===== config.mk =====
export PLATFORM = asap7
export DESIGN_NAME = alu_issue_regfile
export DESIGN_NICKNAME = d
export VERILOG_FILES = /design/src/rtl/alu_issue_regfile.sv
export SDC_FILE = /design/constraint.sdc
export NUM_CORES = 1
export LEC_CHECK = 0
export BUFFER_PORTS_ARGS = -buffer_cell BUFx2_ASAP7_75t_R
export CORE_MARGIN = 1
export CORE_UTILIZATION = 34
export CORNER = TC
export DETAILED_ROUTE_END_ITERATION = 16
export HOLD_SLACK_MARGIN = 5.0
export MAX_ROUTING_LAYER = M5
export PLACE_DENSITY = 0.65
export SLEW_MARGIN = 0
export SYNTH_ARGS = -nofsm -noshare
export SYNTH_HDL_FRONTEND = slang
export SYNTH_SLANG_ARGS = --single-unit

===== constraint.sdc =====
# times in ps, capacitances in fF
create_clock -name clk -period 265 [get_ports clk]
set_clock_uncertainty 15 [all_clocks]
set_input_delay 26.5 -clock clk [delete_from_list [all_inputs] [get_ports clk]]
set_output_delay 26.5 -clock clk [all_outputs]
set_load 2 [all_outputs]

===== src/rtl/alu_issue_regfile.sv =====
// alu_issue_regfile
//   Register file (NREGS x DATA_W, r0 hard-wired to zero) plus a three-state
//   issue FSM (IDLE -> EXEC -> WB) that feeds a combinational six_bit_ALU and
//   writes its result back.
//
//   Optional feature macro: ZERO_FLAG_EN (adds output zero_flag).
//
// Ports:
//   clk, rst_n                 clock, asynchronous active-low reset
//   instr_valid/instr_ready    instruction handshake (ready only in IDLE)
//   instr_op/rd/rs/rt          ALU opcode, destination, source A, source B
//   instr_use_carry            ADD only: carry_flag is used as carry-in
//   pl_we/pl_addr/pl_data      register preload, honoured only in IDLE
//   alu_a/alu_b/alu_carry_in/alu_op   drive to the ALU (zero outside EXEC)
//   alu_result/alu_carry_out   results from the ALU
//   done/done_rd/done_data     one-cycle retire pulse, rd, written value
//   carry_flag                 sticky carry from the last legal ADD/SUB
//   illegal_op                 pulses with done for an unsupported opcode
//   zero_flag                  (ZERO_FLAG_EN only) result==0 of last legal op
module alu_issue_regfile #(
    parameter int unsigned DATA_W = 6,
    parameter int unsigned NREGS  = 8,
    localparam int unsigned AW    = $clog2(NREGS)
) (
    input  logic              clk,
    input  logic              rst_n,
    input  logic              instr_valid,
    output logic              instr_ready,
    input  logic [3:0]        instr_op,
    input  logic [AW-1:0]     instr_rd,
    input  logic [AW-1:0]     instr_rs,
    input  logic [AW-1:0]     instr_rt,
    input  logic              instr_use_carry,
    input  logic              pl_we,
    input  logic [AW-1:0]     pl_addr,
    input  logic [DATA_W-1:0] pl_data,
    output logic [DATA_W-1:0] alu_a,
    output logic [DATA_W-1:0] alu_b,
    output logic              alu_carry_in,
    output logic [3:0]        alu_op,
    input  logic [DATA_W-1:0] alu_result,
    input  logic              alu_carry_out,
    output logic              done,
    output logic [AW-1:0]     done_rd,
    output logic [DATA_W-1:0] done_data,
    output logic              carry_flag,
`ifdef ZERO_FLAG_EN
    output logic              zero_flag,
`endif
    output logic              illegal_op
);

    localparam logic [3:0] OP_AND = 4'b0000;
    localparam logic [3:0] OP_OR  = 4'b0001;
    localparam logic [3:0] OP_ADD = 4'b0010;
    localparam logic [3:0] OP_SUB = 4'b0110;
    localparam logic [3:0] OP_NOR = 4'b1100;

    typedef enum logic [1:0] {
        S_IDLE,
        S_EXEC,
        S_WB
    } state_t;

    state_t state_q, state_d;

    logic [DATA_W-1:0] regs [NREGS];

    logic [3:0]        op_q;
    logic [AW-1:0]     rd_q;
    logic              uc_q;
    logic [DATA_W-1:0] opa_q, opb_q;

    logic              handshake;
    logic              pl_ok;
    logic [DATA_W-1:0] rs_val, rt_val;
    logic              op_legal, op_arith, wb_en;

    assign handshake = instr_valid && instr_ready;

    // r0 is never written, so it always reads back as zero.
    assign pl_ok = pl_we && (state_q == S_IDLE) && (pl_addr != '0);

    // Write-first read: a preload in the handshake cycle is seen by the operand.
    assign rs_val = (pl_ok && (pl_addr == instr_rs)) ? pl_data : regs[instr_rs];
    assign rt_val = (pl_ok && (pl_addr == instr_rt)) ? pl_data : regs[instr_rt];

    assign op_legal = (op_q == OP_AND) || (op_q == OP_OR) || (op_q == OP_ADD) ||
                      (op_q == OP_SUB) || (op_q == OP_NOR);
    assign op_arith = (op_q == OP_ADD) || (op_q == OP_SUB);
    assign wb_en    = (state_q == S_EXEC) && op_legal && (rd_q != '0);

    always_ff @(posedge clk or negedge rst_n) begin
        if (!rst_n) begin
            state_q <= S_IDLE;
        end else begin
            state_q <= state_d;
        end
    end

    always_comb begin
        state_d      = state_q;
        instr_ready  = 1'b0;
        alu_a        = '0;
        alu_b        = '0;
        alu_op       = '0;
        alu_carry_in = 1'b0;
        case (state_q)
            S_IDLE: begin
                instr_ready = 1'b1;
                if (instr_valid) begin
                    state_d = S_EXEC;
                end
            end
            S_EXEC: begin
                alu_a  = opa_q;
                alu_b  = opb_q;
                alu_op = op_q;
                if (op_q == OP_SUB) begin
                    alu_carry_in = 1'b1;
                end else if ((op_q == OP_ADD) && uc_q) begin
                    alu_carry_in = carry_flag;
                end
                state_d = S_WB;
            end
            S_WB: begin
                state_d = S_IDLE;
            end
            default: begin
                state_d = S_IDLE;
            end
        endcase
    end

    // Instruction latch
    always_ff @(posedge clk or negedge rst_n) begin
        if (!rst_n) begin
            op_q  <= '0;
            rd_q  <= '0;
            uc_q  <= 1'b0;
            opa_q <= '0;
            opb_q <= '0;
        end else if (handshake) begin
            op_q  <= instr_op;
            rd_q  <= instr_rd;
            uc_q  <= instr_use_carry;
            opa_q <= rs_val;
            opb_q <= rt_val;
        end
    end

    // Register file: preload (IDLE only) and writeback (EXEC only) never collide.
    always_ff @(posedge clk or negedge rst_n) begin
        if (!rst_n) begin
            for (int unsigned i = 0; i < NREGS; i++) begin
                regs[i] <= '0;
            end
        end else begin
            if (pl_ok) begin
                regs[pl_addr] <= pl_data;
            end
            if (wb_en) begin
                regs[rd_q] <= alu_result;
            end
        end
    end

    // Retire outputs: captured at the end of EXEC so they are valid in WB.
    always_ff @(posedge clk or negedge rst_n) begin
        if (!rst_n) begin
            done       <= 1'b0;
            illegal_op <= 1'b0;
            done_rd    <= '0;
            done_data  <= '0;
            carry_flag <= 1'b0;
`ifdef ZERO_FLAG_EN
            zero_flag  <= 1'b0;
`endif
        end else begin
            done       <= (state_q == S_EXEC);
            illegal_op <= (state_q == S_EXEC) && !op_legal;
            if (state_q == S_EXEC) begin
                done_rd   <= rd_q;
                done_data <= op_legal ? alu_result : '0;
                if (op_legal && op_arith) begin
                    carry_flag <= alu_carry_out;
                end
`ifdef ZERO_FLAG_EN
                if (op_legal) begin
                    zero_flag <= (alu_result == '0);
                end
`endif
            end
        end
    end

endmodule


==> results of run 1 <==
==> power by group <==
part	internal (mW)	switching, mW	total, mW
clock	0.130	0.130	0.260
sequential	0.535	0.141	0.676
combinational	0.505	0.387	0.892
==> synthesized netlist by cell type <==
library cell / number
AND2x2: 15
AO21x1: 22
XOR2x2: 6
NAND2x1: 90
OAI21x1: 3
NOR2x1: 18
INVx1: 51
NAND2x2: 2
DFFASRHQNx1: 76
BUFx8: 1
BUFx6f: 7
INVx3: 1
OAI22x1: 9
OA21x2: 99
OR4x2: 2
AND2x4: 1
AND4x1: 2
AO32x1: 8
OR3x1: 23
AND4x2: 3
BUFx4f: 2
TIEHIx1: 1
OR4x1: 17
AND3x1: 5
AO33x2: 1
OA211x2: 30
AOI21x1: 10
BUFx3: 7
NOR2x2: 1
INVx2: 1
BUFx2: 40
AO211x2: 42
NAND3x1: 1
==> worst max-delay path by stage <==
stage	from	to	slack [ps]	depth (start not counted)
floorplan	state_q[0]	regs[36]	-21	7
global placement	state_q[1]	opb_q[4]	-13	5
detailed placement	state_q[1]	opb_q[3]	-18	5
CTS	state_q[0]	alu_carry_in	-49	7
global route	state_q[0]	alu_carry_in	-61	7
finish	state_q[0]	alu_carry_in	-49	7
==> worst min-delay path, stage by stage <==
cell,delay [ps]
BUFx2,15
BUFx2,32
OAI21x1,20
OAI22x1,9
==> logic make-up (layout without fill, tap and decap cells) <==
logic type | after synthesis | after routing | synth area share
AND/OR/NAND/NOR | 180 | 181 | 0.199
flip-flops | 76 | 76 | 0.348
other | 1 | 76 | 0.000528
XOR/XNOR | 6 | 6 | 0.0116
AO/OA/AOI/OAI | 224 | 224 | 0.353
buffers and inverters | 110 | 253 | 0.0883
==> area by class of cell <==
class,instances,area share
Clock buffer,13,0.0165
Clock inverter,3,0.00264
Inverter,53,0.0229
Multi-Input combinational cell,411,0.454
Sequential cell,76,0.274
Tap cell,114,0.0317
Tie cell,76,0.0317
Timing Repair Buffer,184,0.167
==> state kept, by name, summed over array words and instances (netlist names) <==
| name | cells |
|---|---|
| carry_flag | 1 |
| done_rd | 3 |
| regs | 42 |
| opa_q | 6 |
| op_q | 4 |
| done | 1 |
| done_data | 6 |
| opb_q | 6 |
| rd_q | 3 |
| illegal_op | 1 |
| uc_q | 1 |
| state_q | 2 |
==> layer usage <==
metal,global-route usage,part of all wire
M7,-,0
M6,-,0
M5,0.0196,0.025
M4,0.0183,0.094
M3,0.157,0.47
M2,0.200,0.41
==> repair_timing <==
item	4_1_cts	5_1_grt
endpoints found under the hold margin	137	0
setup endpoints to repair	64	86
gates cloned	0	4
pin swaps	24	15
setup buffers	11	10
gates resized for setup	25	42
hold buffers	44	0
==> through the flow <==
step                power (mW)  setup TNS [ps]  hold slack [ps]  worst slack [ps]  instance area (um2)
floorplan                 1.32            -304            -9.66             -21.4                 86.6
global placement          1.51            -153             13.2             -12.8                 95.6
detailed placement        1.51            -233             13.8             -17.5                 95.6
CTS                       1.79           -1585             6.58             -49.2                  103
global route              1.89           -2083             5.48             -60.9                  105
finish                    1.83           -1414             6.55             -49.1                  105
==> impl_metrics.yaml, run 1 <==
worst_setup_path:
  crit_top_cell: "BUFx3"
  crit_arrival_ps: 273
  critPathMaxFanout: 3
  worst_setup_path_start_kind: "flop"
  r2r_end: "opa_q[4]"
  cpPeakStageDelay_ps: 64
  cp-end-kind: "output port"
  required_ps: 224
  r2r-start: "state_q[1]"
  critical_path.top_delay_family: "buffers and inverters"
  reg2reg_slack_ps: -22
  slowest_stage: "DFFASRHQNx1"
  worstSetupPathType: "flop to output port"
  path_cells: "BUFx3 > INVx3 > NAND2x2 > BUFx6f > OR4x1 > NOR2x1 > BUFx3"
  critPathBufInv: 4
  reg2reg_depth: 6
final_layout:
  final_core_util: 0.439
  final-instance-count-excl-fill: 930
  multi_input_area_um2: 47.6
  nFillCells: 1218
  diodes: 0
  seq_area_um2: 28.8
  final_common_cell: "OA21x2"
  drive_gt1_frac: 0.515
  mostFrequentLayoutCells: "OA21x2 (99), BUFx2 (89), NAND2x1 (88)"
  finalNetCount: 845
  area_growth_pct: 26.7
timing:
  relSlewSlack: 0.770
  worst_slew_pin_slew_ps: 73.6
  max_clock_freq_mhz: 3180
  setup_viol: 76
  rsz0062_at_grt: "yes"
  hold_viol: 0
  finalMaxSlewViolations: 0
  finalCriticalPeriod_ps: 314
  post-route-period-util: 1.19
  layout_setup_ws_ps: -49.1
die:
  die_w_um: 17.6
  design.die.area_um2: 310
  start_util: 0.346
  die_h_um: 17.6
  core-area_um2: 239
  rows: 57
  top_level_ports: 64
place:
  dp_cells: 850
  port_buffers: 63
  dp_hpwl_um: 1490
  globalplace.congestion: 0.680
routing:
  wl_m2_um: 860
  viasPerCell: 7.02
  dr_wl_m4_um: 197
  drtPass1Iterations: 4
  drt_iter0_drc: 115
  drcViolationCount: 0
  route.m3.wl_um: 995
  routed_wl_um: 2110
  ant_nets: 0
  vias: 6524
  drt-wirelength-per-cell_um: 2.26
min_path:
  hold_depth: 4
  hold_path.class: "input pin to flop"
  hp-start: "pl_data[5]"
  min_to: "opb_q[5]"
grt:
  grtUsageTotal: 0.105
  grt_pass1_vias: 5882
  grt_max_degree: 49
  globalRouteOverflowTotal: 0
  grt_pass1_wl_um: 3090
clock_network:
  cts_buffers: 9
  h-tree-depth: 3
  insertion_delay_ps: 66
  cts.sinks: 76
  clkTransAtPathRegs_ps: 25
  clk_path_buf_depth: 2
  cts_tree: "done"
  clock-root-buffer: "BUFx4"
synthesis:
  postSynthCellCount: 597
  synth_seq_cells: 76
  avgSynthCellArea_um2: 0.139
  synthTopCellsByArea: "DFFASRHQNx1 (35%), OA21x2 (12%), AO211x2 (12%)"
  yosys_warnings: 1
  synth-seq-area-share: 0.348
  syn_area_um2: 82.8
  synth_cell_types: 33
  yosys.area.top_type: "DFFASRHQNx1"
  yosysTopAreaCellShare: 0.348
status:
  violations: "negative setup slack"
  status: "finished with violations"
power_and_ir_drop:
  power_density_mw_per_mm2: 17400
  ir_worst_vdd_v: 0.00444
  leakage_nw: 83.1
run:
  maxCapViolCount: 0
No activity file was read; power rests on OpenSTA's default activity.
==> inputs of run 2 (changes only) <==
--- a/config.mk
+++ b/config.mk
@@ -5,6 +5,7 @@
 export SDC_FILE = /design/constraint.sdc
 export NUM_CORES = 1
 export LEC_CHECK = 0
+export ABC_AREA = 1
 export BUFFER_PORTS_ARGS = -buffer_cell BUFx2_ASAP7_75t_R
 export CORE_MARGIN = 1
 export CORE_UTILIZATION = 34
@@ -12,7 +13,7 @@
 export DETAILED_ROUTE_END_ITERATION = 16
 export HOLD_SLACK_MARGIN = 5.0
 export MAX_ROUTING_LAYER = M5
-export PLACE_DENSITY = 0.65
+export PLACE_DENSITY = 0.64
 export SLEW_MARGIN = 0
 export SYNTH_ARGS = -nofsm -noshare
 export SYNTH_HDL_FRONTEND = slang
==> impl_metrics.yaml, run 2 <==
worst_setup_path:
  reg2reg_slack_ps: -35
  worst_setup_path_start_kind: "flop"
  crit_arrival_ps: 334
  required_ps: 299
  critPathBufInv: 3
  slowest_stage: "DFFASRHQNx1"
  critical_path.top_delay_family: "buffers and inverters"
  path_cells: "BUFx3 > NAND3x2 > BUFx3 > NOR2x2 > BUFx6f > OAI21x1 > NAND2x2 > OAI21x1 > NAND2x2"
  startpoint: "state_q[0]"
  r2r_end: "regs[31]"
  r2r-start: "state_q[0]"
  critPathMaxFanout: 7
  cp-end-kind: "flop"
  crit_end: "regs[31]"
  reg2reg_depth: 9
  worstSetupPathType: "flop to flop"
  cpPeakStageDelay_ps: 68
  path_depth: 9
power_and_ir_drop:
  ir_worst_vdd_v: 0.00408
  power_density_mw_per_mm2: 15800
  leakage_nw: 101
routing:
  ant_nets: 0
  wl_m2_um: 1100
  viasPerCell: 6.64
  drcViolationCount: 0
  drtPass1Iterations: 3
  vias: 8090
  route.m3.wl_um: 1340
  drt_iter0_drc: 118
  drt-wirelength-per-cell_um: 2.23
  dr_wl_m4_um: 226
  routed_wl_um: 2720
timing:
  rsz0062_at_grt: "yes"
  max_clock_freq_mhz: 3330
  worst_slew_pin_slew_ps: 94.2
  post-route-period-util: 1.13
  relSlewSlack: 0.706
  hold_viol: 0
  layout_setup_ws_ps: -35.0
  finalMaxSlewViolations: 0
  finalCriticalPeriod_ps: 300
  setup_viol: 79
synthesis:
  synth_seq_cells: 76
  syn_area_um2: 105
  avgSynthCellArea_um2: 0.129
  synth_cell_types: 30
  synth-async-reset-ratio: 1.00
  synthSimpleGateAreaFrac: 0.361
  ys.flop_type: "DFFASRHQNx1"
  synthAdderAreaFrac: 0
  synthTopCellsByArea: "DFFASRHQNx1 (28%), OAI21x1 (11%), AOI21x1 (9.9%)"
  synth-seq-area-share: 0.276
  synth-compound-area-share: 0.261
  yosys.area.top_type: "DFFASRHQNx1"
  yosysTopAreaCellShare: 0.276
  synth.most_common_cell: "NOR2x1"
  synth_commonest_cells: "NOR2x1 (106), OAI21x1 (96), NAND2x1 (92), AOI21x1 (89), DFFASRHQNx1 (76)"
  synth_comb_area_leader: "simple AND/OR/NAND/NOR gates"
  synth-xor-area-share: 0.00921
  yosys_warnings: 1
  postSynthCellCount: 813
clock_network:
  insertion_delay_ps: 68
  cts_buffers: 9
  clk_path_buf_depth: 2
  clock-root-buffer: "BUFx4"
  clkTransAtPathRegs_ps: 31
  h-tree-depth: 3
  cts.sinks: 76
  cts_tree: "done"
die:
  die_w_um: 19.5
  design.die.area_um2: 382
  core-area_um2: 302
  start_util: 0.346
  die_h_um: 19.5
  top_level_ports: 64
  rows: 64
grt:
  grt_max_degree: 29
  grtUsageTotal: 0.114
  grt_pass1_wl_um: 4160
  grt_pass1_vias: 7393
  globalRouteOverflowTotal: 0
place:
  place_ws_ps: -22.3
  globalplace.congestion: 0.682
  dp_hpwl_um: 2050
  port_buffers: 63
  dp_cells: 1117
final_layout:
  finalNetCount: 1120
  top_register: "regs"
  drive_gt1_frac: 0.357
  diodes: 0
  largest_reg_flops: 42
  final_common_cell: "BUFx2"
  final-instance-count-excl-fill: 1219
  area_growth_pct: 27.9
  mostFrequentLayoutCells: "BUFx2 (115), OAI21x1 (96), NOR2x1 (94)"
min_path:
  hold_path.class: "input pin to flop"
status:
  status: "finished with violations"
  violations: "negative setup slack"
run:
  maxCapViolCount: 0
==> run 2: cell count changes after synthesis, moves of 14 or more <==
cell     before  now
OR3x1        23    9
INVx1        51   65
AOI21x1      10   89
OAI21x1       3   96
OR4x1        17    0
NOR3x1        0   42
OA21x2       99   19
NAND2x2       2   21
AO21x1       22   43
AO211x2      42    0
NAND3x1       1   32
OA211x2      30    0
NOR2x1       18  106
==> run 2: worst min path at each step <==
stage / start / end / depth (start not counted)
final: instr_rt[1] / opb_q[4] / 6
after CTS: instr_rd[1] / rd_q[1] / 5
after floorplan: rst_n / carry_flag / 0
after global routing: instr_rd[0] / rd_q[0] / 5
after global placement: rst_n / regs[11] / 1
after detailed placement: rst_n / regs[11] / 1
==> run 2: layer usage <==
layer	part of all wire	up-vias	GRT usage
M2	0.41	4534	0.218
M4	0.083	44	0.0154
M3	0.49	404	0.174
M5	0.019	0	0.0170
M6	0	0	-
M1	-	3108	-
M7	0	-	-
==> run 2: metrics by stage <==
| stage | TNS [ps] | hold WS [ps] | util | total power [mW] | instance area [um2] |
|---|---|---|---|---|---|
| 2_1_floorplan | -1148 | -9.66 | - | 1.53 | 109 |
| 3_3_place_gp | -463 | 20.6 | 0.401 | 1.77 | 121 |
| 3_5_place_dp | -755 | 20.5 | 0.401 | 1.78 | 121 |
| 4_1_cts | -1560 | 5.36 | 0.435 | 2.07 | 131 |
| 5_1_grt | -2457 | 5.94 | 0.442 | 2.18 | 134 |
| 6_report | -1730 | 8.75 | 0.442 | 2.11 | 134 |
==> run 2: tightest hold or removal path, cell delays in order <==
cell	delay, ps
BUFx2	26
AOI21x1	13
OAI21x1	9
AOI21x1	11
OAI21x1	13
AOI21x1	10
==> run 2: logic make-up (layout without fill, tap and decap cells) <==
| logic type | Yosys count | after routing |
|---|---|---|
| AO/OA/AOI/OAI | 247 | 247 |
| XOR/XNOR | 6 | 6 |
| flip-flops | 76 | 76 |
| other | 1 | 76 |
| buffers and inverters | 138 | 341 |
| AND/OR/NAND/NOR | 345 | 345 |
==> run 2: cell type report <==
class / count / area (um2)
tie: 76 / 3.32
timing repair buffer: 254 / 23.6
sequential: 76 / 28.8
inverter: 71 / 3.40
tap: 128 / 3.73
clock inverter: 7 / 1.14
multi-input combinational: 598 / 68.7
fill: 1517 / 169
clock buffer: 9 / 0.919
==> run 2: where the power goes <==
group          switching [mW]  internal, mW
sequential              0.144         0.510
combinational           0.697         0.525
clock                   0.151        0.0781
total                   0.992          1.11
==> run 2: repair_timing <==
| item | CTS | global route |
|---|---|---|
| resized for setup | 52 | 30 |
| setup buffers | 20 | 3 |
| pin swaps | 31 | 20 |
| endpoints found under the hold margin | 146 | 1 |
| gates cloned | 4 | 3 |
| endpoints found under the setup margin | 78 | 78 |
| hold buffers | 59 | 1 |
